Note: the PDK is modified. The flow below ran on ASAP7 with modified .lib files, in which the cells' delays, pin capacitances and power were randomly rescaled. The results are therefore not those of the original ASAP7. The other PDK files (.lef, .gds, wire RC) are unchanged.

File: src/rtl/id_ex_stage_if.sv
// ID/EX pipeline-register bundle: decode-side inputs, write-back bypass
// inputs, the branch flush, and everything the stage presents to EX.
interface id_ex_stage_if #(
  parameter int DATA_W = 32,
  parameter int CNT_W  = 16
);
  // Decode slot
  logic              id_valid;
  logic [DATA_W-1:0] id_pc;
  logic [DATA_W-1:0] id_imm;
  logic [4:0]        id_rs;
  logic [4:0]        id_rt;
  logic [4:0]        id_rd;
  logic [DATA_W-1:0] id_rdata1;
  logic [DATA_W-1:0] id_rdata2;
  logic              id_regWrite;
  logic              id_memRead;
  logic              id_memWrite;
  logic              id_aluSrc;
  logic              id_regDst;
  logic [2:0]        id_aluOp;

  // Write-back port as seen by the register file
  logic              wb_write;
  logic [4:0]        wb_addr;
  logic [DATA_W-1:0] wb_data;

  // Taken branch / jump squash
  logic              flush;

  // Stage outputs
  logic              stall;
  logic              ex_valid;
  logic              ex_regWrite;
  logic              ex_memRead;
  logic              ex_memWrite;
  logic              ex_aluSrc;
  logic [2:0]        ex_aluOp;
  logic [DATA_W-1:0] ex_pc;
  logic [DATA_W-1:0] ex_imm;
  logic [DATA_W-1:0] ex_a;
  logic [DATA_W-1:0] ex_b;
  logic [4:0]        ex_rs;
  logic [4:0]        ex_rt;
  logic [4:0]        ex_dst;
  logic [CNT_W-1:0]  bubble_cnt;

  // Surrounding pipeline: drives decode/WB/flush, observes the stage
  modport master (
    output id_valid, id_pc, id_imm, id_rs, id_rt, id_rd,
           id_rdata1, id_rdata2, id_regWrite, id_memRead, id_memWrite,
           id_aluSrc, id_regDst, id_aluOp, wb_write, wb_addr, wb_data, flush,
    input  stall, ex_valid, ex_regWrite, ex_memRead, ex_memWrite, ex_aluSrc,
           ex_aluOp, ex_pc, ex_imm, ex_a, ex_b, ex_rs, ex_rt, ex_dst, bubble_cnt
  );

  // The ID/EX stage itself
  modport slave (
    input  id_valid, id_pc, id_imm, id_rs, id_rt, id_rd,
           id_rdata1, id_rdata2, id_regWrite, id_memRead, id_memWrite,
           id_aluSrc, id_regDst, id_aluOp, wb_write, wb_addr, wb_data, flush,
    output stall, ex_valid, ex_regWrite, ex_memRead, ex_memWrite, ex_aluSrc,
           ex_aluOp, ex_pc, ex_imm, ex_a, ex_b, ex_rs, ex_rt, ex_dst, bubble_cnt
  );
endinterface

File: src/rtl/id_ex_stage.sv
// ID/EX pipeline register with load-use hazard detection, write-back
// bypass into the operand registers, branch-flush bubbles and a saturating
// count of inserted bubbles. One cycle of latency, no extra buffering.
module id_ex_stage #(
  parameter int DATA_W = 32,
  parameter int CNT_W  = 16
) (
  input logic           clk,
  input logic           rst_n,
  id_ex_stage_if.slave  bus
);

  // Pipeline registers
  logic              r_ex_valid;
  logic              r_ex_reg_write;
  logic              r_ex_mem_read;
  logic              r_ex_mem_write;
  logic              r_ex_alu_src;
  logic [2:0]        r_ex_alu_op;
  logic [DATA_W-1:0] r_ex_pc;
  logic [DATA_W-1:0] r_ex_imm;
  logic [DATA_W-1:0] r_ex_a;
  logic [DATA_W-1:0] r_ex_b;
  logic [4:0]        r_ex_rs;
  logic [4:0]        r_ex_rt;
  logic [4:0]        r_ex_dst;
  logic [CNT_W-1:0]  r_bubble_cnt;

  // Next-state values
  logic              w_nxt_valid;
  logic              w_nxt_reg_write;
  logic              w_nxt_mem_read;
  logic              w_nxt_mem_write;
  logic              w_nxt_alu_src;
  logic [2:0]        w_nxt_alu_op;
  logic [DATA_W-1:0] w_nxt_pc;
  logic [DATA_W-1:0] w_nxt_imm;
  logic [DATA_W-1:0] w_nxt_a;
  logic [DATA_W-1:0] w_nxt_b;
  logic [4:0]        w_nxt_rs;
  logic [4:0]        w_nxt_rt;
  logic [4:0]        w_nxt_dst;
  logic [CNT_W-1:0]  w_nxt_cnt;

  logic              w_hazard;
  logic              w_bubble;
  logic              w_byp_a;
  logic              w_byp_b;
  logic [CNT_W-1:0]  w_cnt_inc;

  // A load in EX whose destination is read by the instruction in ID must
  // wait one cycle; r0 is never a real dependency.
  assign w_hazard = r_ex_valid & r_ex_mem_read & (r_ex_rt != 5'd0) &
                    bus.id_valid &
                    ((bus.id_rs == r_ex_rt) | (bus.id_rt == r_ex_rt));

  // A flush squashes the stalled instruction anyway, so it suppresses stall.
  assign bus.stall = w_hazard & ~bus.flush;
  assign w_bubble  = bus.flush | w_hazard;

  // Register file is written at the same edge it is read, so forward the
  // write-back value; writes to r0 are discarded by the register file.
  assign w_byp_a = bus.wb_write & (bus.wb_addr != 5'd0) & (bus.wb_addr == bus.id_rs);
  assign w_byp_b = bus.wb_write & (bus.wb_addr != 5'd0) & (bus.wb_addr == bus.id_rt);

  // Bubble counter sticks at all-ones instead of wrapping.
  assign w_cnt_inc = (r_bubble_cnt == {CNT_W{1'b1}}) ? r_bubble_cnt
                   : r_bubble_cnt + {{(CNT_W-1){1'b0}}, 1'b1};

  // Choose between bubble insertion and a normal load of the ID slot.
  always_comb begin
    w_nxt_valid     = 1'b0;
    w_nxt_reg_write = 1'b0;
    w_nxt_mem_read  = 1'b0;
    w_nxt_mem_write = 1'b0;
    w_nxt_alu_src   = 1'b0;
    w_nxt_alu_op    = 3'd0;
    w_nxt_pc        = {DATA_W{1'b0}};
    w_nxt_imm       = {DATA_W{1'b0}};
    w_nxt_a         = {DATA_W{1'b0}};
    w_nxt_b         = {DATA_W{1'b0}};
    w_nxt_rs        = 5'd0;
    w_nxt_rt        = 5'd0;
    w_nxt_dst       = 5'd0;
    w_nxt_cnt       = r_bubble_cnt;
    if (w_bubble) begin
      w_nxt_cnt = w_cnt_inc;
    end else begin
      // An empty ID slot must never carry side-effecting controls into EX.
      w_nxt_valid     = bus.id_valid;
      w_nxt_reg_write = bus.id_valid & bus.id_regWrite;
      w_nxt_mem_read  = bus.id_valid & bus.id_memRead;
      w_nxt_mem_write = bus.id_valid & bus.id_memWrite;
      w_nxt_alu_src   = bus.id_aluSrc;
      w_nxt_alu_op    = bus.id_aluOp;
      w_nxt_pc        = bus.id_pc;
      w_nxt_imm       = bus.id_imm;
      w_nxt_a         = w_byp_a ? bus.wb_data : bus.id_rdata1;
      w_nxt_b         = w_byp_b ? bus.wb_data : bus.id_rdata2;
      w_nxt_rs        = bus.id_rs;
      w_nxt_rt        = bus.id_rt;
      w_nxt_dst       = bus.id_regDst ? bus.id_rd : bus.id_rt;
    end
  end

  // Pipeline register update; reset overrides flush, hazard and load.
  always_ff @(posedge clk) begin
    if (!rst_n) begin
      r_ex_valid     <= 1'b0;
      r_ex_reg_write <= 1'b0;
      r_ex_mem_read  <= 1'b0;
      r_ex_mem_write <= 1'b0;
      r_ex_alu_src   <= 1'b0;
      r_ex_alu_op    <= 3'd0;
      r_ex_pc        <= {DATA_W{1'b0}};
      r_ex_imm       <= {DATA_W{1'b0}};
      r_ex_a         <= {DATA_W{1'b0}};
      r_ex_b         <= {DATA_W{1'b0}};
      r_ex_rs        <= 5'd0;
      r_ex_rt        <= 5'd0;
      r_ex_dst       <= 5'd0;
      r_bubble_cnt   <= {CNT_W{1'b0}};
    end else begin
      r_ex_valid     <= w_nxt_valid;
      r_ex_reg_write <= w_nxt_reg_write;
      r_ex_mem_read  <= w_nxt_mem_read;
      r_ex_mem_write <= w_nxt_mem_write;
      r_ex_alu_src   <= w_nxt_alu_src;
      r_ex_alu_op    <= w_nxt_alu_op;
      r_ex_pc        <= w_nxt_pc;
      r_ex_imm       <= w_nxt_imm;
      r_ex_a         <= w_nxt_a;
      r_ex_b         <= w_nxt_b;
      r_ex_rs        <= w_nxt_rs;
      r_ex_rt        <= w_nxt_rt;
      r_ex_dst       <= w_nxt_dst;
      r_bubble_cnt   <= w_nxt_cnt;
    end
  end

  assign bus.ex_valid    = r_ex_valid;
  assign bus.ex_regWrite = r_ex_reg_write;
  assign bus.ex_memRead  = r_ex_mem_read;
  assign bus.ex_memWrite = r_ex_mem_write;
  assign bus.ex_aluSrc   = r_ex_alu_src;
  assign bus.ex_aluOp    = r_ex_alu_op;
  assign bus.ex_pc       = r_ex_pc;
  assign bus.ex_imm      = r_ex_imm;
  assign bus.ex_a        = r_ex_a;
  assign bus.ex_b        = r_ex_b;
  assign bus.ex_rs       = r_ex_rs;
  assign bus.ex_rt       = r_ex_rt;
  assign bus.ex_dst      = r_ex_dst;
  assign bus.bubble_cnt  = r_bubble_cnt;

endmodule

File: src/flat_wrapper.sv
// flat-port wrapper written by rule: the top's interface ports become plain ports
module id_ex_stage_flat 
#(
  parameter int DATA_W = 32,
  parameter int CNT_W  = 16
)
  (clk, rst_n, bus_id_valid, bus_id_pc, bus_id_imm, bus_id_rs, bus_id_rt, bus_id_rd, bus_id_rdata1, bus_id_rdata2, bus_id_regWrite, bus_id_memRead, bus_id_memWrite, bus_id_aluSrc, bus_id_regDst, bus_id_aluOp, bus_wb_write, bus_wb_addr, bus_wb_data, bus_flush, bus_stall, bus_ex_valid, bus_ex_regWrite, bus_ex_memRead, bus_ex_memWrite, bus_ex_aluSrc, bus_ex_aluOp, bus_ex_pc, bus_ex_imm, bus_ex_a, bus_ex_b, bus_ex_rs, bus_ex_rt, bus_ex_dst, bus_bubble_cnt);
  id_ex_stage_if #(.DATA_W(DATA_W), .CNT_W(CNT_W)) bus_i ();
  input logic clk;
  input logic rst_n;
  input wire logic [$bits(bus_i.id_valid)-1:0] bus_id_valid;
  input wire logic [$bits(bus_i.id_pc)-1:0] bus_id_pc;
  input wire logic [$bits(bus_i.id_imm)-1:0] bus_id_imm;
  input wire logic [$bits(bus_i.id_rs)-1:0] bus_id_rs;
  input wire logic [$bits(bus_i.id_rt)-1:0] bus_id_rt;
  input wire logic [$bits(bus_i.id_rd)-1:0] bus_id_rd;
  input wire logic [$bits(bus_i.id_rdata1)-1:0] bus_id_rdata1;
  input wire logic [$bits(bus_i.id_rdata2)-1:0] bus_id_rdata2;
  input wire logic [$bits(bus_i.id_regWrite)-1:0] bus_id_regWrite;
  input wire logic [$bits(bus_i.id_memRead)-1:0] bus_id_memRead;
  input wire logic [$bits(bus_i.id_memWrite)-1:0] bus_id_memWrite;
  input wire logic [$bits(bus_i.id_aluSrc)-1:0] bus_id_aluSrc;
  input wire logic [$bits(bus_i.id_regDst)-1:0] bus_id_regDst;
  input wire logic [$bits(bus_i.id_aluOp)-1:0] bus_id_aluOp;
  input wire logic [$bits(bus_i.wb_write)-1:0] bus_wb_write;
  input wire logic [$bits(bus_i.wb_addr)-1:0] bus_wb_addr;
  input wire logic [$bits(bus_i.wb_data)-1:0] bus_wb_data;
  input wire logic [$bits(bus_i.flush)-1:0] bus_flush;
  output wire logic [$bits(bus_i.stall)-1:0] bus_stall;
  output wire logic [$bits(bus_i.ex_valid)-1:0] bus_ex_valid;
  output wire logic [$bits(bus_i.ex_regWrite)-1:0] bus_ex_regWrite;
  output wire logic [$bits(bus_i.ex_memRead)-1:0] bus_ex_memRead;
  output wire logic [$bits(bus_i.ex_memWrite)-1:0] bus_ex_memWrite;
  output wire logic [$bits(bus_i.ex_aluSrc)-1:0] bus_ex_aluSrc;
  output wire logic [$bits(bus_i.ex_aluOp)-1:0] bus_ex_aluOp;
  output wire logic [$bits(bus_i.ex_pc)-1:0] bus_ex_pc;
  output wire logic [$bits(bus_i.ex_imm)-1:0] bus_ex_imm;
  output wire logic [$bits(bus_i.ex_a)-1:0] bus_ex_a;
  output wire logic [$bits(bus_i.ex_b)-1:0] bus_ex_b;
  output wire logic [$bits(bus_i.ex_rs)-1:0] bus_ex_rs;
  output wire logic [$bits(bus_i.ex_rt)-1:0] bus_ex_rt;
  output wire logic [$bits(bus_i.ex_dst)-1:0] bus_ex_dst;
  output wire logic [$bits(bus_i.bubble_cnt)-1:0] bus_bubble_cnt;
  assign bus_i.id_valid = bus_id_valid;
  assign bus_i.id_pc = bus_id_pc;
  assign bus_i.id_imm = bus_id_imm;
  assign bus_i.id_rs = bus_id_rs;
  assign bus_i.id_rt = bus_id_rt;
  assign bus_i.id_rd = bus_id_rd;
  assign bus_i.id_rdata1 = bus_id_rdata1;
  assign bus_i.id_rdata2 = bus_id_rdata2;
  assign bus_i.id_regWrite = bus_id_regWrite;
  assign bus_i.id_memRead = bus_id_memRead;
  assign bus_i.id_memWrite = bus_id_memWrite;
  assign bus_i.id_aluSrc = bus_id_aluSrc;
  assign bus_i.id_regDst = bus_id_regDst;
  assign bus_i.id_aluOp = bus_id_aluOp;
  assign bus_i.wb_write = bus_wb_write;
  assign bus_i.wb_addr = bus_wb_addr;
  assign bus_i.wb_data = bus_wb_data;
  assign bus_i.flush = bus_flush;
  assign bus_stall = bus_i.stall;
  assign bus_ex_valid = bus_i.ex_valid;
  assign bus_ex_regWrite = bus_i.ex_regWrite;
  assign bus_ex_memRead = bus_i.ex_memRead;
  assign bus_ex_memWrite = bus_i.ex_memWrite;
  assign bus_ex_aluSrc = bus_i.ex_aluSrc;
  assign bus_ex_aluOp = bus_i.ex_aluOp;
  assign bus_ex_pc = bus_i.ex_pc;
  assign bus_ex_imm = bus_i.ex_imm;
  assign bus_ex_a = bus_i.ex_a;
  assign bus_ex_b = bus_i.ex_b;
  assign bus_ex_rs = bus_i.ex_rs;
  assign bus_ex_rt = bus_i.ex_rt;
  assign bus_ex_dst = bus_i.ex_dst;
  assign bus_bubble_cnt = bus_i.bubble_cnt;
  id_ex_stage #(.DATA_W(DATA_W), .CNT_W(CNT_W)) u_core (.clk(clk), .rst_n(rst_n), .bus(bus_i));
endmodule
File: config.mk
export PLATFORM = asap7
export DESIGN_NAME = id_ex_stage_flat
export DESIGN_NICKNAME = d
export VERILOG_FILES = /design/src/rtl/id_ex_stage_if.sv /design/src/rtl/id_ex_stage.sv /design/src/flat_wrapper.sv
export SDC_FILE = /design/constraint.sdc
export NUM_CORES = 1
export LEC_CHECK = 0
export BUFFER_PORTS_ARGS = -buffer_cell BUFx2_ASAP7_75t_R
export CAP_MARGIN = 20
export CORE_MARGIN = 1
export CORE_UTILIZATION = 48
export CORNER = TC
export CTS_CLUSTER_DIAMETER = 15
export DETAILED_ROUTE_END_ITERATION = 12
export GPL_ROUTABILITY_DRIVEN = 0
export PLACE_DENSITY = 0.9
export SETUP_SLACK_MARGIN = 50.0
export SYNTH_ARGS = -nofsm -noshare
export SYNTH_HDL_FRONTEND = slang
export SYNTH_SLANG_ARGS = --single-unit
export TC_NLDM_LIB_FILES = /design/modified/asap7sc7p5t_AO_RVT_TT_nldm_211120.lib /design/modified/asap7sc7p5t_INVBUF_RVT_TT_nldm_220122.lib /design/modified/asap7sc7p5t_OA_RVT_TT_nldm_211120.lib /design/modified/asap7sc7p5t_SIMPLE_RVT_TT_nldm_211120.lib /design/modified/asap7sc7p5t_SEQ_RVT_TT_nldm_220123.lib
File: constraint.sdc
# times in ps, capacitances in fF
create_clock -name clk -period 340 [get_ports clk]
set_clock_uncertainty 10 [all_clocks]
set_input_delay 68 -clock clk [delete_from_list [all_inputs] [get_ports clk]]
set_output_delay 68 -clock clk [all_outputs]
set_load 5 [all_outputs]
File: asap7_excerpts/config.mk
# Some lines of asap7/config.mk
# A value set with ?= is a default, which the design's own settings replace.
export DONT_USE_CELLS          = *x1p*_ASAP7* *xp*_ASAP7*
export DONT_USE_CELLS          += SDF* ICG*
export MIN_ROUTING_LAYER       ?= M2
export MIN_CLK_ROUTING_LAYER   ?= M4
export MAX_ROUTING_LAYER       ?= M7
File: asap7_excerpts/tech.lef
# Some lines of asap7/lef/asap7_tech_1x_201209.lef
LAYER M1
  TYPE ROUTING ;
  DIRECTION VERTICAL ;
  PITCH 0.036 ;
  WIDTH 0.018 ;
END M1
LAYER M2
  TYPE ROUTING ;
  DIRECTION HORIZONTAL ;
  WIDTH 0.018 ;
  PITCH 0.045 0.036 ;
END M2
LAYER M3
  TYPE ROUTING ;
  DIRECTION VERTICAL ;
  PITCH 0.036 ;
  WIDTH 0.018 ;
END M3
LAYER M4
  TYPE ROUTING ;
  DIRECTION HORIZONTAL ;
  PITCH 0.048 ;
  WIDTH 0.024 ;
END M4
LAYER M5
  TYPE ROUTING ;
  DIRECTION VERTICAL ;
  PITCH 0.048 ;
  WIDTH 0.024 ;
END M5
LAYER M6
  TYPE ROUTING ;
  DIRECTION HORIZONTAL ;
  PITCH 0.064 ;
  WIDTH 0.032 ;
END M6
LAYER M7
  TYPE ROUTING ;
  DIRECTION VERTICAL ;
  PITCH 0.064 ;
  WIDTH 0.032 ;
  TYPE ROUTING ;
  DIRECTION VERTICAL ;
END M7
# Some lines of asap7/lef/asap7sc7p5t_28_R_1x_220121a.lef
SITE asap7sc7p5t
  CLASS CORE ;
  SIZE 0.054 BY 0.270 ;
END asap7sc7p5t
File: asap7_excerpts/setRC.tcl
# Some lines of asap7/setRC.tcl
# Resistance in kohm and capacitance in fF, per um of wire. Final timing uses extracted values instead.
set_layer_rc -layer M2 -resistance 4.62311E-02 -capacitance 1.84542E-01
set_layer_rc -layer M3 -resistance 3.63251E-02 -capacitance 1.53955E-01
set_layer_rc -layer M4 -resistance 2.03083E-02 -capacitance 1.89434E-01
set_layer_rc -layer M5 -resistance 1.93005E-02 -capacitance 1.71593E-01
set_layer_rc -layer M6 -resistance 1.18619E-02 -capacitance 1.76146E-01
set_layer_rc -layer M7 -resistance 1.25311E-02 -capacitance 1.47030E-01
set_wire_rc -signal -resistance 3.23151E-02 -capacitance 1.73323E-01
set_wire_rc -clock -resistance 5.13971E-02 -capacitance 1.44549E-01
File: asap7_excerpts/modified/cells.lib
/* modified .lib (not the original values) */
/* An excerpt, not the whole library; the values are the modified ones that the flow read. It holds,
   for a selection of cell families, the type with the most total area after synthesis (run 1). It
   also covers part of the worst setup path after synthesis (run 1). Some of that path's arcs have
   their delay table, with only the index points near the path's slews and loads. Of an arc's
   conditions, only those that set its delay on the path are kept. Further tables are examples, with
   their first few index points only. Units and nominal conditions, the same in each file, are given
   once. Other cells, attributes and tables are omitted. */
/* /design/modified/asap7sc7p5t_AO_RVT_TT_nldm_211120.lib (modified) */
library (asap7sc7p5t_AO_RVT_TT_nldm_211120) {
  delay_model : table_lookup;
  capacitive_load_unit (1,ff);
  leakage_power_unit : "1pW";
  time_unit : "1ps";
  voltage_unit : "1V";
  nom_voltage : 0.7;
  lu_table_template (delay_template_7x7_x1) {
    variable_1 : input_net_transition;
    variable_2 : total_output_net_capacitance;
  }
  cell (AO21x1_ASAP7_75t_R) {
    area : 0.08748;
    leakage_power () {
      value : 169.866;
    }
    pin (Y) {
      direction : output;
      function : "(A1 * A2) + (B)";
    }
    pin (A1) {
      direction : input;
      capacitance : 0.467061;
    }
    pin (A2) {
      direction : input;
      capacitance : 0.478817;
    }
    pin (B) {
      direction : input;
      capacitance : 0.479419;
    }
  }
  cell (AOI21x1_ASAP7_75t_R) {
    area : 0.11664;
    pin (Y) {
      direction : output;
      function : "(!A1 * !B) + (!A2 * !B)";
      timing () {
        related_pin : "A2";
        timing_sense : negative_unate;
        timing_type : combinational;
        cell_rise (delay_template_7x7_x1) {
          index_1 ("10, 20, 40");
          index_2 ("0.36, 0.72");
          values ( \
            "10.0009, 11.3922", \
            "12.2197, 13.834", \
            "15.3608, 17.3229" \
          );
        }
      }
    }
    pin (A1) {
      direction : input;
      capacitance : 0.934517;
    }
    pin (A2) {
      direction : input;
      capacitance : 0.809163;
    }
    pin (B) {
      direction : input;
      capacitance : 0.952871;
    }
  }
}
/* /design/modified/asap7sc7p5t_INVBUF_RVT_TT_nldm_220122.lib (modified) */
library (asap7sc7p5t_INVBUF_RVT_TT_nldm_211120) {
  lu_table_template (delay_template_7x7_x1) {
    variable_1 : input_net_transition;
    variable_2 : total_output_net_capacitance;
  }
  power_lut_template (power_template_7x7_x1) {
    variable_1 : input_transition_time;
    variable_2 : total_output_net_capacitance;
  }
  cell (BUFx2_ASAP7_75t_R) {
    area : 0.0729;
    leakage_power () {
      value : 173.261;
    }
    pin (Y) {
      direction : output;
      function : "A";
    }
    pin (A) {
      direction : input;
      capacitance : 0.603735;
    }
  }
  cell (BUFx3_ASAP7_75t_R) {
    area : 0.08748;
    pin (Y) {
      direction : output;
      function : "A";
      timing () {
        related_pin : "A";
        timing_sense : positive_unate;
        timing_type : combinational;
        cell_fall (delay_template_7x7_x1) {
          index_1 ("10, 20, 40, 80");
          index_2 ("5.76, 11.52, 23.04");
          values ( \
            "24.0804, 30.6862, 43.2567", \
            "27.6931, 34.1313, 46.6902", \
            "34.0737, 40.7041, 53.1446", \
            "42.9592, 49.8164, 62.3789" \
          );
        }
      }
    }
    pin (A) {
      direction : input;
      capacitance : 0.711437;
    }
  }
  cell (INVx1_ASAP7_75t_R) {
    area : 0.04374;
    leakage_power () {
      value : 41.9502;
    }
    pin (Y) {
      direction : output;
      function : "!A";
      timing () {
        related_pin : "A";
        timing_sense : negative_unate;
        timing_type : combinational;
        cell_rise (delay_template_7x7_x1) {
          index_1 ("5, 10, 20");
          index_2 ("0.72, 1.44, 2.88");
          values ( \
            "6.14736, 8.75871, 13.8622", \
            "7.74243, 10.3382, 15.4085", \
            "10.3179, 13.5891, 18.8365" \
          );
        }
      }
      internal_power () {
        related_pin : "A";
        rise_power (power_template_7x7_x1) {
          index_1 ("5, 10");
          index_2 ("0.72, 1.44, 2.88");
          values ( \
            "0.126439, 0.129747, 0.131982", \
            "0.120886, 0.124008, 0.124963" \
          );
        }
      }
    }
    pin (A) {
      direction : input;
      capacitance : 0.68812;
    }
  }
}
/* /design/modified/asap7sc7p5t_OA_RVT_TT_nldm_211120.lib (modified) */
library (asap7sc7p5t_OA_RVT_TT_nldm_211120) {
  lu_table_template (delay_template_7x7_x1) {
    variable_1 : input_net_transition;
    variable_2 : total_output_net_capacitance;
  }
  cell (OA211x2_ASAP7_75t_R) {
    area : 0.11664;
    pin (Y) {
      direction : output;
      function : "(A1 * B * C) + (A2 * B * C)";
      timing () {
        related_pin : "A1";
        timing_sense : positive_unate;
        timing_type : combinational;
        cell_rise (delay_template_7x7_x1) {
          index_1 ("10, 20");
          index_2 ("2.88, 5.76");
          values ( \
            "23.0645, 28.1112", \
            "25.2908, 30.3226" \
          );
        }
      }
    }
    pin (A1) {
      direction : input;
      capacitance : 0.463687;
    }
    pin (A2) {
      direction : input;
      capacitance : 0.491063;
    }
    pin (B) {
      direction : input;
      capacitance : 0.374121;
    }
    pin (C) {
      direction : input;
      capacitance : 0.384231;
    }
  }
  cell (OA21x2_ASAP7_75t_R) {
    area : 0.10206;
    leakage_power () {
      value : 160.04;
    }
    pin (Y) {
      direction : output;
      function : "(A1 * B) + (A2 * B)";
    }
    pin (A1) {
      direction : input;
      capacitance : 0.52695;
    }
    pin (A2) {
      direction : input;
      capacitance : 0.555646;
    }
    pin (B) {
      direction : input;
      capacitance : 0.544021;
    }
  }
}
/* /design/modified/asap7sc7p5t_SIMPLE_RVT_TT_nldm_211120.lib (modified) */
library (asap7sc7p5t_SIMPLE_RVT_TT_nldm_211120) {
  lu_table_template (delay_template_7x7_x1) {
    variable_1 : input_net_transition;
    variable_2 : total_output_net_capacitance;
  }
  power_lut_template (power_template_7x7_x1) {
    variable_1 : input_transition_time;
    variable_2 : total_output_net_capacitance;
  }
  cell (AND3x1_ASAP7_75t_R) {
    area : 0.08748;
    leakage_power () {
      value : 101.768;
    }
    pin (Y) {
      direction : output;
      function : "(A * B * C)";
      internal_power () {
        related_pin : "C";
        rise_power (power_template_7x7_x1) {
          index_1 ("5, 10, 20");
          index_2 ("0.72, 1.44");
          values ( \
            "0.112495, 0.117402", \
            "0.108796, 0.113478", \
            "0.103342, 0.107591" \
          );
        }
      }
    }
    pin (A) {
      direction : input;
      capacitance : 0.595653;
    }
    pin (B) {
      direction : input;
      capacitance : 0.558545;
    }
    pin (C) {
      direction : input;
      capacitance : 0.557813;
    }
  }
  cell (AND5x1_ASAP7_75t_R) {
    area : 0.11664;
    pin (Y) {
      direction : output;
      function : "(A * B * C * D * E)";
      timing () {
        related_pin : "E";
        timing_sense : positive_unate;
        timing_type : combinational;
        cell_rise (delay_template_7x7_x1) {
          index_1 ("10, 20");
          index_2 ("5.76, 11.52");
          values ( \
            "49.9097, 68.9793", \
            "51.1988, 70.2621" \
          );
        }
      }
    }
    pin (A) {
      direction : input;
      capacitance : 0.520609;
    }
    pin (B) {
      direction : input;
      capacitance : 0.472339;
    }
    pin (C) {
      direction : input;
      capacitance : 0.471401;
    }
    pin (D) {
      direction : input;
      capacitance : 0.472855;
    }
    pin (E) {
      direction : input;
      capacitance : 0.510074;
    }
  }
  cell (NAND2x1_ASAP7_75t_R) {
    area : 0.08748;
    leakage_power () {
      value : 156.013;
    }
    pin (Y) {
      direction : output;
      function : "(!A) + (!B)";
      timing () {
        related_pin : "A";
        timing_sense : negative_unate;
        timing_type : combinational;
        cell_rise (delay_template_7x7_x1) {
          index_1 ("5, 10, 20");
          index_2 ("0.72, 1.44, 2.88");
          values ( \
            "9.23562, 11.8738, 17.0193", \
            "10.7623, 13.4871, 18.6154", \
            "14.0181, 16.6915, 21.8834" \
          );
        }
      }
    }
    pin (A) {
      direction : input;
      capacitance : 0.910968;
    }
    pin (B) {
      direction : input;
      capacitance : 0.911105;
    }
  }
  cell (NOR2x2_ASAP7_75t_R) {
    area : 0.1458;
    pin (Y) {
      direction : output;
      function : "(!A * !B)";
      timing () {
        related_pin : "B";
        timing_sense : negative_unate;
        timing_type : combinational;
        cell_fall (delay_template_7x7_x1) {
          index_1 ("20, 40");
          index_2 ("2.88, 5.76");
          values ( \
            "16.7384, 22.4186", \
            "22.1105, 29.5039" \
          );
        }
      }
    }
    pin (A) {
      direction : input;
      capacitance : 2.25902;
    }
    pin (B) {
      direction : input;
      capacitance : 2.39947;
    }
  }
  cell (NOR3x1_ASAP7_75t_R) {
    area : 0.16038;
    leakage_power () {
      value : 133.971;
    }
    pin (Y) {
      direction : output;
      function : "(!A * !B * !C)";
    }
    pin (A) {
      direction : input;
      capacitance : 1.53953;
    }
    pin (B) {
      direction : input;
      capacitance : 1.49551;
    }
    pin (C) {
      direction : input;
      capacitance : 1.44518;
    }
  }
  cell (OR5x1_ASAP7_75t_R) {
    area : 0.11664;
    leakage_power () {
      value : 117.538;
    }
    pin (Y) {
      direction : output;
      function : "(A) + (B) + (C) + (D) + (E)";
      timing () {
        related_pin : "D";
        timing_sense : positive_unate;
        timing_type : combinational;
        cell_fall (delay_template_7x7_x1) {
          index_1 ("10, 20");
          index_2 ("0.72, 1.44, 2.88");
          values ( \
            "32.5364, 35.7624, 40.9127", \
            "33.9712, 37.1845, 42.3526" \
          );
        }
      }
    }
    pin (A) {
      direction : input;
      capacitance : 0.542494;
    }
    pin (B) {
      direction : input;
      capacitance : 0.49315;
    }
    pin (C) {
      direction : input;
      capacitance : 0.491406;
    }
    pin (D) {
      direction : input;
      capacitance : 0.492068;
    }
    pin (E) {
      direction : input;
      capacitance : 0.531241;
    }
  }
  cell (XOR2x2_ASAP7_75t_R) {
    area : 0.16038;
    leakage_power () {
      value : 354.157;
    }
    pin (Y) {
      direction : output;
      function : "(A * !B) + (!A * B)";
      timing () {
        related_pin : "B";
        timing_sense : negative_unate;
        timing_type : combinational;
        when : "A";
        cell_rise (delay_template_7x7_x1) {
          index_1 ("5, 10, 20");
          index_2 ("1.44, 2.88, 5.76");
          values ( \
            "40.0174, 44.6795, 52.6932", \
            "42.1581, 46.8206, 54.8031", \
            "46.4195, 51.0813, 59.0876" \
          );
        }
      }
    }
    pin (A) {
      direction : input;
      capacitance : 0.79192;
    }
    pin (B) {
      direction : input;
      capacitance : 0.835947;
    }
  }
}
/* /design/modified/asap7sc7p5t_SEQ_RVT_TT_nldm_220123.lib (modified) */
library (asap7sc7p5t_SEQ_RVT_TT_nldm_220123) {
  lu_table_template (delay_template_7x7) {
    variable_1 : input_net_transition;
    variable_2 : total_output_net_capacitance;
  }
  power_lut_template (passive_power_template_7x1) {
    variable_1 : input_transition_time;
  }
  cell (DFFHQNx1_ASAP7_75t_R) {
    area : 0.2916;
    leakage_power () {
      value : 296.361;
    }
    pin (QN) {
      direction : output;
      function : "IQN";
      timing () {
        related_pin : "CLK";
        timing_sense : non_unate;
        timing_type : rising_edge;
        cell_rise (delay_template_7x7) {
          index_1 ("5, 10");
          index_2 ("0.72, 1.44");
          values ( \
            "44.0725, 48.653", \
            "45.6946, 50.2803" \
          );
        }
      }
    }
    pin (CLK) {
      direction : input;
      capacitance : 0.488978;
      internal_power () {
        when : "(!D * !QN)";
        fall_power (passive_power_template_7x1) {
          index_1 ("5, 10, 20");
          values ( \
            "0.987, 0.981097, 0.97095" \
          );
        }
      }
    }
    pin (D) {
      direction : input;
      capacitance : 0.575587;
    }
    ff (IQN,IQNN) {
      clocked_on : "CLK";
      next_state : "!D";
    }
  }
}
The following results are with the modified .lib, not the original.
# --- Cells and area after synthesis (run 1), for the excerpt's cell types ---
synth_cell_usage:
  columns: ["cell", "n", "area_um2"]
  rows:
  - ["DFFHQNx1", 167, 48.697]
  - ["AND3x1", 150, 13.122]
  - ["INVx1", 171, 7.480]
  - ["BUFx2", 52, 3.791]
  - ["OA21x2", 37, 3.776]
  - ["AO21x1", 40, 3.499]
  - ["XOR2x2", 12, 1.925]
  - ["OA211x2", 11, 1.283]
  - ["OR5x1", 6, 0.700]
  - ["NOR3x1", 3, 0.481]
  - ["AND5x1", 3, 0.350]
  - ["BUFx3", 3, 0.262]
  - ["NAND2x1", 3, 0.262]
  - ["AOI21x1", 2, 0.233]
  - ["NOR2x2", 1, 0.146]
  - ["other types (11)", 118, 11.664]
  - ["all cells", 779, 97.671]

# --- Worst setup path after synthesis (run 1), arc by arc ---
# Ideal clock, no wire load.
synth_path_start:
  kind: "input port to flip-flop"
  input_arrival_ps: 68.0
synth_path_arcs:
  columns: ["cell", "pins", "edges", "input_transition_ps", "load_fF", "cell_delay_ps", "out_arrival_ps"]
  rows:
  - ["XOR2x2", "B->Y", "fall->rise", 0.0, 0.51, 34.9, 102.9]
  - ["AND5x1", "E->Y", "rise->rise", 11.0, 0.46, 32.5, 135.4]
  - ["OA211x2", "A1->Y", "rise->rise", 11.8, 4.53, 26.4, 161.7]
  - ["NOR2x2", "B->Y", "rise->fall", 20.1, 3.85, 18.7, 180.4]
  - ["BUFx3", "A->Y", "fall->fall", 20.4, 5.85, 27.9, 208.3]
  - ["OR5x1", "D->Y", "fall->fall", 17.6, 0.81, 34.0, 242.3]
  - ["AOI21x1", "A2->Y", "fall->rise", 12.1, 0.58, 11.3, 253.6]
synth_path_end:
  arrival_time_ps: 253.6
  t_required_ps: 310.4
  path_slack_ps: 56.7

The following results are with the modified .lib, not the original.
==> results of run 1 <==
[path summary, 6_finish.rpt]
kind         depth (start not counted)                                endpoint  slack, ps                                    from
max                                  5                               bus_stall        -28          u_core.bus.ex_rt[2]$_SDFF_PP0_
min                                  3           u_core.bus.ex_b[4]$_SDFF_PP0_          2                        bus_id_rdata2[4]
max reg2reg                         10   u_core.bus.bubble_cnt[3]$_SDFFE_PN0P_         -7          u_core.bus.ex_rt[2]$_SDFF_PP0_
min reg2reg                          1  u_core.bus.bubble_cnt[15]$_SDFFE_PN0P_         47  u_core.bus.bubble_cnt[15]$_SDFFE_PN0P_
[power breakdown]
group / leakage (nW) / switching (W) / internal, W
logic: 128 / 0.000137 / 0.000183
registers: 48.2 / 0.00000906 / 0.00103
clock network: 10.7 / 0.000284 / 0.000357
total: 187 / 0.000431 / 0.00157
[tightest hold or removal path, cell delays in order]
cell and delay, ps:
BUFx2_ASAP7_75t_R 15, AO21x1_ASAP7_75t_R 19, AND3x1_ASAP7_75t_R 13
[sequential cells by signal, summed over array words and instances, names as in the netlist]
register and count:
u_core.bus.ex_valid 1, u_core.bus.ex_aluOp 3, u_core.bus.bubble_cnt 16, u_core.bus.ex_regWrite 1, u_core.bus.ex_rt 5, u_core.bus.ex_imm 32, u_core.bus.ex_rs 5, u_core.bus.ex_b 32
u_core.bus.ex_memWrite 1, u_core.bus.ex_a 32, u_core.bus.ex_memRead 1, u_core.bus.ex_aluSrc 1, u_core.bus.ex_pc 32, u_core.bus.ex_dst 5
[logic make-up (layout without fill, tap and decap cells)]
kind of cell | after synthesis | after routing | share of synthesized area
compound gates | 97 | 97 | 0.09837
buf+inv | 229 | 867 | 0.1226
flops | 167 | 167 | 0.4986
xor+xnor | 23 | 23 | 0.03792
simple gates | 263 | 267 | 0.2426
[cell type report]
class,instances,area [sq um],area share
sequential,167,48.70,0.3074
tap,104,3.033,0.01914
multi-input combinational,387,38.11,0.2406
clock inverter,12,2.391,0.01509
timing repair buffer,664,54.00,0.3409
inverter,171,7.494,0.04731
clock buffer,20,4.680,0.02954
[metrics by stage]
step / setup WS, ps / utilization / instances / hold slack, ps / total power, W
after detailed placement: 9.946 / 0.6236 / 1201 / 44.16 / 0.001301
after global placement: 13.97 / 0.6236 / 1201 / 43.08 / 0.001300
after floorplan: 56.74 / - / 779 / 40.98 / 0.001219
after CTS: -22.82 / 0.7309 / 1413 / 0.01157 / 0.001948
final: -27.54 / 0.7945 / 1525 / 1.850 / 0.002006
after global routing: -35.36 / 0.7945 / 1525 / -1.537 / 0.002028
[metal layers]
| layer | part of all wire | track usage | wire (microns) | vias up |
|---|---|---|---|---|
| M7 | 0.0011 | 0 | 4 | - |
| M6 | 0 | 0 | 0 | 2 |
| M5 | 0.075 | 0.07462 | 275 | 2 |
| M4 | 0.13 | 0.04970 | 487 | 253 |
| M3 | 0.50 | 0.2905 | 1821 | 1043 |
| M2 | 0.29 | 0.2707 | 1079 | 5106 |
| M1 | - | - | - | 3684 |
[timing repair]
item,4_1_cts,5_1_grt
hold endpoints to repair,107,59
pin swaps,7,84
hold buffers,174,66
setup endpoints to repair,69,165
setup buffers,2,27
gates cloned,4,19
gates resized for setup,22,73
[cells in the final DEF (no fill, tap or decap), types with 2 or more instances in the layout]
cell type              count
OA21x2_ASAP7_75t_R        37
BUFx2_ASAP7_75t_R        596
AND3x1_ASAP7_75t_R       149
AND2x2_ASAP7_75t_R        73
NOR3x1_ASAP7_75t_R         3
OR4x1_ASAP7_75t_R          6
AO21x1_ASAP7_75t_R        40
NOR2x1_ASAP7_75t_R         4
BUFx6f_ASAP7_75t_R        26
OR3x1_ASAP7_75t_R          3
AOI21x1_ASAP7_75t_R        2
AND5x1_ASAP7_75t_R         3
BUFx3_ASAP7_75t_R         24
BUFx12f_ASAP7_75t_R       17
OA211x2_ASAP7_75t_R       11
NAND2x1_ASAP7_75t_R        3
AND2x4_ASAP7_75t_R         8
OR2x2_ASAP7_75t_R          3
XNOR2x2_ASAP7_75t_R       10
DFFHQNx1_ASAP7_75t_R     167
INVx6_ASAP7_75t_R          4
CKINVDCx8_ASAP7_75t_R      2
OR5x1_ASAP7_75t_R          6
BUFx10_ASAP7_75t_R        17
INVx1_ASAP7_75t_R        170
OAI21x1_ASAP7_75t_R        7
BUFx24_ASAP7_75t_R         3
XOR2x2_ASAP7_75t_R        12
==> results list, run 1 <==
- Run status: complete, but fails checks
* Violations in the final reports: setup timing
- For this run, design rule violations remaining after detail routing come to 0.
- The H-tree was split into 4 levels.
* Ratio of cells with drive above 1 in the final layout: 0.6031
* Maximum ir drop on the vdd rail: approximately 6.6 mV
- Counting the fill cells in the layout gives 677.
- Counting the buffers created by CTS gives 17.
* Cell family with the largest share of critical-path delay: flip-flops
* Setup TNS Final: -39.31 ps
* Part of the Yosys area used for sequential elements: 0.4986
- For this configuration, the core starts out at a cell density of 0.4898.
- Clock-pin slew was measured on the worst setup and hold paths at 19 ps.
* Minimum clock period: 367.5 ps
- The slowest stage of the critical path is the DFFHQNx1_ASAP7_75t_R cell.
- For this run, the number of Yosys warnings is 1.
- Number of diodes added for antenna fixing: 0
* Share of flip-flops with an asynchronous set or reset: 0
- Proportion of netlist area held by the largest area contributor: 0.4986
- For the worst setup path, the data required time is 262 ps.
- TritonCTS built the clock tree.
- Antenna Violating Nets Remaining: 0
* Maximum frequency from static timing analysis: 2721 MHz
- LEAKAGE: around 190 nW
- Setup violation total in the final timing report: 4
- Post-synth design cell area: about 100 sq um
- STA classifies the critical path startpoint as a flop.
* Port Buffers: 360
- Cell-by-cell listing of the critical path: XOR2x2, AND5x1, OA211x2, AND2x4, BUFx6f
- Detailed placement finished with a half-perimeter wire length of 2045 microns.
* Highest fanout seen on the critical path: 3
* Root Buffer: BUFx4_ASAP7_75t_R
- At the worst endpoint, the arrival time is between 200 and 300 ps.
* Most frequent cells after synthesis: 171 x INVx1_ASAP7_75t_R, 167 x DFFHQNx1_ASAP7_75t_R, 150 x AND3x1_ASAP7_75t_R, 78 x AND2x2_ASAP7_75t_R, 52 x BUFx2_ASAP7_75t_R
- Bufs and invs on worst path: 1
- Std cell rows: 52
- The die covers approximately 260 sq um.
* Final hold violations: 0
- Horizontal extent of the die: 16.26 microns
* Top-count cell post-synth: INVx1_ASAP7_75t_R
* Total length of routed wires: 3667 microns
- Synthesized Nets: 972
- The floorplan step set the die height to 16.26 microns.
- Slowest Stage Delay on Critical Path: 62 ps
* Area leader, netlist: DFFHQNx1_ASAP7_75t_R
- For this run the aggregate overflow at the end of global routing stands at 0.
- By area the synthesized netlist is led by DFFHQNx1_ASAP7_75t_R 50%, AND3x1_ASAP7_75t_R 13%, INVx1_ASAP7_75t_R 7.7%, AND2x2_ASAP7_75t_R 7.0%, BUFx2_ASAP7_75t_R 3.9%.
* Number of instances in the synthesized netlist: 779
- Max-Slew Margin vs Limit: 0.5766
- Entering global routing, the biggest net connects 55 pins.
* Type of the worst setup path: flop to output port
- Maximum number of buffers from clock root to sink: 2
* Vias/cell: 6.616
- Num ports: ~360
* Post-synthesis sequential element count: 167
- Nets: ~1.6k
* Yosys cell types: 26
- Before antenna repair, the detailed router went through 4 iterations.
- Dividing the synthesized area by the synthesized cell count gives 0.1254 sq um.
* Dominant register cell in the synthesized netlist: DFFHQNx1_ASAP7_75t_R
- Setup repair after global routing could not meet its margin everywhere.
- From synthesis to final layout, the design area changed by 62.19%.
* Vias: 10.09k
* Instance area after placement: ~120 sq um
- Clock latency on the worst-skew pair, taken at its later pin, is roughly 90 ps.
- After routing the design area is 158.4 sq um.
- For this run, the total global-route usage over all layers was measured as 0.1403.
* Power density over the cells: ~13000 nW/um^2
- For the pin with the worst max-slew slack, the measured transition is between 100 and 150 ps.
* Pins over their slew limit: 0
* Standard cell core area: 199.4 sq um
* Via count of the first global-routing pass: 8952
- Counting every sink on the clock net gives 167.
* Drt wl/cell: around 2.4 microns
- Dividing the final minimum period by the clock period gives 1.081.
* Global-route wire length before repair: 4640 microns
- Drt first-iter violations: 185
* Type of the most critical hold path: input port to flop
- The worst setup path is captured at an output port.
* Final worst slack: -27.54 ps
- Count of max-cap constraint violations: 0
(Power assumes the default switching activity.)
==> run 2: changes to the inputs <==
- CORE_UTILIZATION: 48 -> 49
- CTS_BUF_LIST: default -> BUFx8_ASAP7_75t_R
- PLACE_DENSITY: 0.9 -> 0.92
The following results are with the modified .lib, not the original.
==> results list, run 2 (synthesis results as in run 1) <==
* Pins over their slew limit: 0 (unchanged)
- The level count of the clock H-tree is 4 (unchanged).
- Number of instances in the placed design: 1197 (was 1201)
* Nets: 1347 (was 1601)
- The total iterations of the first detailed-routing run is 3 (was 4).
- Clock sinks: 167 (unchanged)
* Via count of the first global-routing pass: 7534 (was 8952)
- Drt wl/cell: 2.200 microns (was 2.405 microns)
- The final-report setup violation count was 1 (was 4).
- Period Utilization, post-route: 1.004 (was 1.081)
- The largest net degree at the start of global routing was 75 (was 55).
- Minimum clock period: 341.3 ps (was 367.5 ps)
- Setup TNS Final: -1.290 ps (was -39.31 ps)
* Hold Slack: 2.843 ps (was 1.850 ps)
- Count of max-cap constraint violations: 0 (unchanged)
- Unrepaired setup endpoints after global routing: yes (unchanged).
- Horizontal extent of the die: 16.12 microns (was 16.26 microns)
- The M4 wire length is 394 microns (was 487 microns).
- Number of buffers added by the clock tree synthesis step: 17 (unchanged)
* Maximum ir drop on the vdd rail: 5.001 mV (was 6.559 mV)
- The die boundary height came to 16.12 microns (was 16.26 microns).
* Overflow left after global routing: 0 (unchanged)
- Initial standard-cell utilization of the core: 0.5052 (was 0.4898)
- The remaining antenna violation count after routing was 0 (unchanged).
* Category of the worst setup path capture point: output port (unchanged)
* M2 layer wirelength in the final routing: 903 microns (was 1079 microns)
- The DRC violation total after the first TritonRoute iteration came to 166 (was 185).
- Most common cell after layout, fill and taps aside: BUFx2_ASAP7_75t_R (unchanged)
* Vias: 8182 (was 10.09k)
- The highest achievable clock rate was 2930 MHz (was 2721 MHz).
- LEAKAGE: 161.4 nW (was 187.0 nW)
- The count of port buffers added during placement is 360 (unchanged).
* Arrival time of the worst setup path: 263 ps (was 290 ps)
* Clock edge transition at the registers on the reported setup and hold paths: 21 ps (was 19 ps)
- Commonest cells after routing, fill and taps aside: 362 x BUFx2_ASAP7_75t_R, 171 x INVx1_ASAP7_75t_R, 167 x DFFHQNx1_ASAP7_75t_R (was 596 x BUFx2_ASAP7_75t_R, 170 x INVx1_ASAP7_75t_R, 167 x DFFHQNx1_ASAP7_75t_R)
- The worst slack at placement is 12.77 ps (was 9.946 ps).
* Final hold violations: 0 (unchanged)
- Run status: complete, but fails checks (unchanged)
- Global-route wire length before repair: 3814 microns (was 4640 microns)
- Type of the most critical hold path: input port to flop (unchanged)
* All-Layer GR Usage: 0.1156 (was 0.1403)
- The final worst-path setup slack is -1.290 ps (was -27.54 ps).
* TritonCTS clock tree: built (unchanged)
- Root Buffer: BUFx8_ASAP7_75t_R (was BUFx4_ASAP7_75t_R)
- The worst endpoint required time is 262 ps (about the same).
* Std cell rows: 51 (was 52)
- Maximum number of buffers from clock root to sink: 2 (unchanged)
* Ratio of cells with drive above 1 in the final layout: 0.5141 (was 0.6031)
- Number of fillers in the final layout: 815 (was 677)
- The post-synthesis to final-layout area growth was 42.16% (was 62.19%).
- The number of standard cells in the layout, taps in and fillers out came to 1269 (was 1525).
- The total inserted antenna cells is 0 (unchanged).
- The worst relative slew slack came to 0.7270 (was 0.5766).
- Violations in the final reports: setup timing (unchanged)
- Highest fanout seen on the critical path: 3 (unchanged)
* Element type at the critical path start: flop (unchanged)
- Power density over the cells: 12910 nW/um^2 (was 12660 nW/um^2)
* Vias/cell: 6.448 (was 6.616)
* Overall power consumption: 0.001792 W (was 0.002006 W)
- The clock latency on the worst-skew pair was 68 ps (was 90 ps).
- DP HPWL: 2035 microns (was 2045 microns)
- Die outline area: 259.8 sq um (was 264.5 sq um)
* Type of the worst setup path: flop to output port (unchanged)
- The slew at the pin closest to its max-slew limit is 87.37 ps (was 135.5 ps).
* Total length of routed wires: 2792 microns (was 3667 microns)
- DRC viols: 0 (unchanged)
- The number of primary I/O pins is 361 (unchanged).
* Routed M3 length: 1189 microns (was 1821 microns)
- Standard cell core area: 193.3 sq um (was 199.4 sq um)
run 2: cell types whose count changed in the layout (fill, tap and decap cells not counted), sizes merged:
cell	previous run	this run
CKINVDC	5	7
NOR2	5	6
AND2	82	78
BUF	684	430
INV	178	179
run 2: layer usage:
layer / up-vias / part of all wire / track usage
M7: - / 0 / 0
M5: 0 / 0.11 / 0.07891
M1: 3173 / - / -
M3: 725 / 0.43 / 0.2072
M4: 243 / 0.14 / 0.05745
M2: 4041 / 0.32 / 0.2314
M6: 0 / 0 / 0
run 2: cell type report:
type,instances,area [sq um],share of cell area
tap,102,2.974,0.02142
clock inverter,15,3.149,0.02268
multi-input combinational,384,37.30,0.2686
sequential,167,48.70,0.3507
inverter,171,7.480,0.05387
clock buffer,17,2.974,0.02142
timing repair buffer,413,36.28,0.2613
run 2: per-stage QoR:
stage	cell area, sq um	utilization
2_1_floorplan	97.67	-
3_3_place_gp	124.5	0.6437
3_5_place_dp	124.5	0.6437
4_1_cts	131.4	0.6797
5_1_grt	138.8	0.7182
6_report	138.8	0.7182
run 2: timing repair:
| action | 4_1_cts | 5_1_grt |
|---|---|---|
| pin swaps | 74 | 25 |
| setup buffers | 2 | 15 |
| gates resized for setup | 12 | 51 |
| gates cloned | 0 | 19 |
| endpoints found under the hold margin | 0 | 4 |
| hold buffers | 0 | 4 |
| endpoints found under the setup margin | 37 | 158 |
run 2: final timing paths:
path,from,endpoint,slack (ps),depth (start not counted)
max reg2reg,u_core.bus.ex_rt[2]$_SDFF_PP0_,u_core.bus.ex_b[29]$_SDFF_PP0_,7,11
max,u_core.bus.ex_rt[2]$_SDFF_PP0_,bus_stall,-1,5
min reg2reg,u_core.bus.bubble_cnt[15]$_SDFFE_PN0P_,u_core.bus.bubble_cnt[15]$_SDFFE_PN0P_,43,1
min,bus_id_imm[12],u_core.bus.ex_imm[12]$_SDFF_PP0_,3,2
run 2: critical path, stage by stage, from the launching register on:
cell and delay (ps):
DFFHQNx1_ASAP7_75t_R 60, XOR2x2_ASAP7_75t_R 47, AND5x1_ASAP7_75t_R 33, OA211x2_ASAP7_75t_R 22, AND2x4_ASAP7_75t_R 15, BUFx6f_ASAP7_75t_R 17
run 2: power by group:
part	switching, W	internal [W]	leakage (nW)	total (W)
combinational	0.000113	0.000141	106	0.000254
sequential	0.00000845	0.00103	48.2	0.00104
clock	0.000273	0.000224	7.01	0.000497
==> run 3: changes to the inputs <==
- CELL_PAD_IN_SITES_DETAIL_PLACEMENT: default -> 2
- CELL_PAD_IN_SITES_GLOBAL_PLACEMENT: default -> 2
- CORE_UTILIZATION: 49 -> 29
The following results are with the modified .lib, not the original.
==> results list, run 3 (synthesis results as in run 1) <==
* Run status: complete, but fails checks (unchanged)
* Violations in the final reports: setup timing (unchanged)
- Arrival time of the worst setup path: 269 ps (was 263 ps)
- Drt first-iter violations: 134 (was 166)
- The worst endpoint required time was 262 ps (about the same).
- Transition time at the pin with the least slew margin: 132.5 ps (was 87.37 ps)
* Maximum ir drop on the vdd rail: 4.574 mV (was 5.001 mV)
- The clock sink count came to 167 (unchanged).
* Standard cell core area: 331.2 sq um (was 193.3 sq um)
- Total iterations of the first detailed-routing run: 3 (unchanged)
- Drt wl/cell: 2.690 microns (was 2.200 microns)
- Category of the worst setup path capture point: output port (unchanged)
* Element type at the critical path start: flop (unchanged)
- The type of the worst min-delay path was input port to flop (unchanged).
- LEAKAGE: 164.0 nW (was 161.4 nW)
- The count of port buffers added during placement came to 360 (unchanged).
- Antenna Violating Nets Remaining: 0 (unchanged)
* Combinational cell fraction of total power: 0.149 (was 0.141)
- The overall routed net length is 3664 microns (was 2792 microns).
- Vias: 8675 (was 8182)
- The total inserted antenna cells was 0 (unchanged).
- Instance area after placement: 125.5 sq um (was 124.5 sq um)
- The die boundary height was 20.35 microns (was 16.12 microns).
* Highest fanout seen on the critical path: 3 (unchanged)
- The post-synthesis to final-layout area growth is 45.77% (was 42.16%).
- The internal power consumption came to 0.001406 W (was 0.001398 W).
- Number of buffers added by the clock tree synthesis step: 17 (unchanged)
* DRC viols: 0 (unchanged)
* Type of the worst setup path: flop to output port (unchanged)
- Launching instance or port of the critical path: u_core.bus.ex_rt[2]$_SDFF_PP0_ (unchanged)
- The clock latency on the worst-skew pair is 67 ps (was 68 ps).
* DP HPWL: 2599 microns (was 2035 microns)
- The worst relative slew slack is 0.5861 (was 0.7270).
- Number of instances in the placed design: 1235 (was 1197)
- Std cell rows: 67 (was 51)
- The fraction of layout instances using a drive strength above 1 came to 0.5399 (was 0.5141).
- The width of the die came to 20.35 microns (was 16.12 microns).
* Maximum frequency from static timing analysis: 2879 MHz (was 2930 MHz)
- TritonCTS clock tree: built (unchanged)
- The multi-input logic area is 37.94 sq um (was 37.30 sq um).
- Number of non-filler instances in the completed layout: 1362 (was 1269)
- The sequential share of power is 0.583 (was 0.581).
* Clock edge transition at the registers on the reported setup and hold paths: 21 ps (about the same)
* Root Buffer: BUFx8_ASAP7_75t_R (unchanged)
- Final hold violations: 0 (unchanged)
- Number of fillers in the final layout: 2116 (was 815)
* R2r startpoint: u_core.bus.ex_rt[3]$_SDFF_PP0_ (was u_core.bus.ex_rt[2]$_SDFF_PP0_)
* Count of max-cap constraint violations: 0 (unchanged)
- Minimum clock period: 347.3 ps (was 341.3 ps)
- H-Tree Depth: 4 (unchanged)
- The largest net degree at the start of global routing was 48 (was 75).
* All-Layer GR Usage: 0.09978 (was 0.1156)
* Sw frac: 0.2138 (was 0.2200)
- Net Sw Power: 0.0003823 W (was 0.0003943 W)
- The area taken by flip-flops and latches was 48.70 sq um (unchanged).
- Maximum number of buffers from clock root to sink: 2 (unchanged)
- The power per cell area came to 12560 nW/um^2 (was 12910 nW/um^2).
- Initial standard-cell utilization of the core: 0.2949 (was 0.5052)
* Commonest cells after routing, fill and taps aside: 408 x BUFx2_ASAP7_75t_R, 169 x INVx1_ASAP7_75t_R, 167 x DFFHQNx1_ASAP7_75t_R (was 362 x BUFx2_ASAP7_75t_R, 171 x INVx1_ASAP7_75t_R, 167 x DFFHQNx1_ASAP7_75t_R)
- Pins over their slew limit: 0 (unchanged)
- Most common cell after layout, fill and taps aside: BUFx2_ASAP7_75t_R (unchanged)
- Vias/cell: 6.369 (was 6.448)
- The final worst-path setup slack came to -7.286 ps (was -1.290 ps).
* Setup violation total in the final timing report: 1 (unchanged)
- Global-route wire length before repair: 4997 microns (was 3814 microns)
- Period Utilization, post-route: 1.021 (was 1.004)
* Unrepaired setup endpoints after global routing: yes (unchanged)
- The clock network fraction of design power was 0.267 (was 0.278).
- Register-to-register setup slack: 3 ps (was 7 ps)
* Overflow left after global routing: 0 (unchanged)
- Nets: 1408 (was 1347)
* Hold Path Origin: bus_id_imm[24] (was bus_id_imm[12])
- The via count of the first global-routing pass came to 8708 (was 7534).
* Die outline area: 414.2 sq um (was 259.8 sq um)
* Num ports: 361 (unchanged)
- The final instance area was 142.4 sq um (was 138.8 sq um).
## run 3: changes by cell type in the layout (fill, tap and decap cells not counted), sizes merged
| cell | change |
|---|---|
| BUF | +58 |
| CKINVDC | -3 |
| INV | +2 |
| AND2 | +4 |
## run 3: what timing repair did
action                     CTS  global route
pin swaps                   26            61
setup endpoints to repair  151           168
hold buffers                30            21
setup buffers               10            15
hold endpoints to repair    30            21
gates resized for setup     25            46
gates cloned                 8            11
## run 3: critical path: stages, from the launching register on
cell	delay [ps]
DFFHQNx1_ASAP7_75t_R	63
XOR2x2_ASAP7_75t_R	49
AND5x1_ASAP7_75t_R	34
OA211x2_ASAP7_75t_R	22
AND2x4_ASAP7_75t_R	16
BUFx6f_ASAP7_75t_R	17
## run 3: power groups by stage
stage                     Sequential (W)  Combinational (W)  Clock [W]
after floorplan                  0.00108           0.000139          0
after global placement           0.00108           0.000222          0
after detailed placement         0.00108           0.000226          0
after CTS                        0.00104           0.000243   0.000482
after global routing             0.00104           0.000277   0.000499
final                            0.00104           0.000267   0.000478
## run 3: worst paths after layout
check	end	cells past startpoint
min	u_core.bus.ex_imm[24]$_SDFF_PP0_	2
min reg2reg	u_core.bus.bubble_cnt[15]$_SDFFE_PN0P_	1
max reg2reg	u_core.bus.ex_a[14]$_SDFF_PP0_	11
max	bus_stall	5
## run 3: final cells by class
cell class / instances / share of cell area
clock inverters: 14 / 0.01495
flip-flops and latches: 167 / 0.3420
repair buffers: 470 / 0.2742
inverters: 171 / 0.05274
multi-input cells: 388 / 0.2665
well taps: 134 / 0.02744
clock buffers: 18 / 0.02212
## run 3: metal layers
layer  track usage  up-vias  wire, microns
M1               -     3299              -
M2          0.1898     4550           1286
M3          0.1958      581           1683
M4         0.04411      245            342
M5         0.06241        0            351
M6               0        0              0
M7               0        -              0
## run 3: metrics by stage
step                      hold slack, ps  setup WS, ps  TNS [ps]  utilization  power [W]
after floorplan                    40.98         56.74         0            -   0.001219
after global placement             42.87       -0.6408    -3.207       0.3790   0.001303
after detailed placement           43.53        -7.271    -130.3       0.3790   0.001307
after CTS                       0.008070        -8.602    -8.602       0.4102   0.001769
after global routing             -0.3062        -15.02    -185.4       0.4299   0.001819
final                              3.542        -7.286    -7.286       0.4299   0.001788
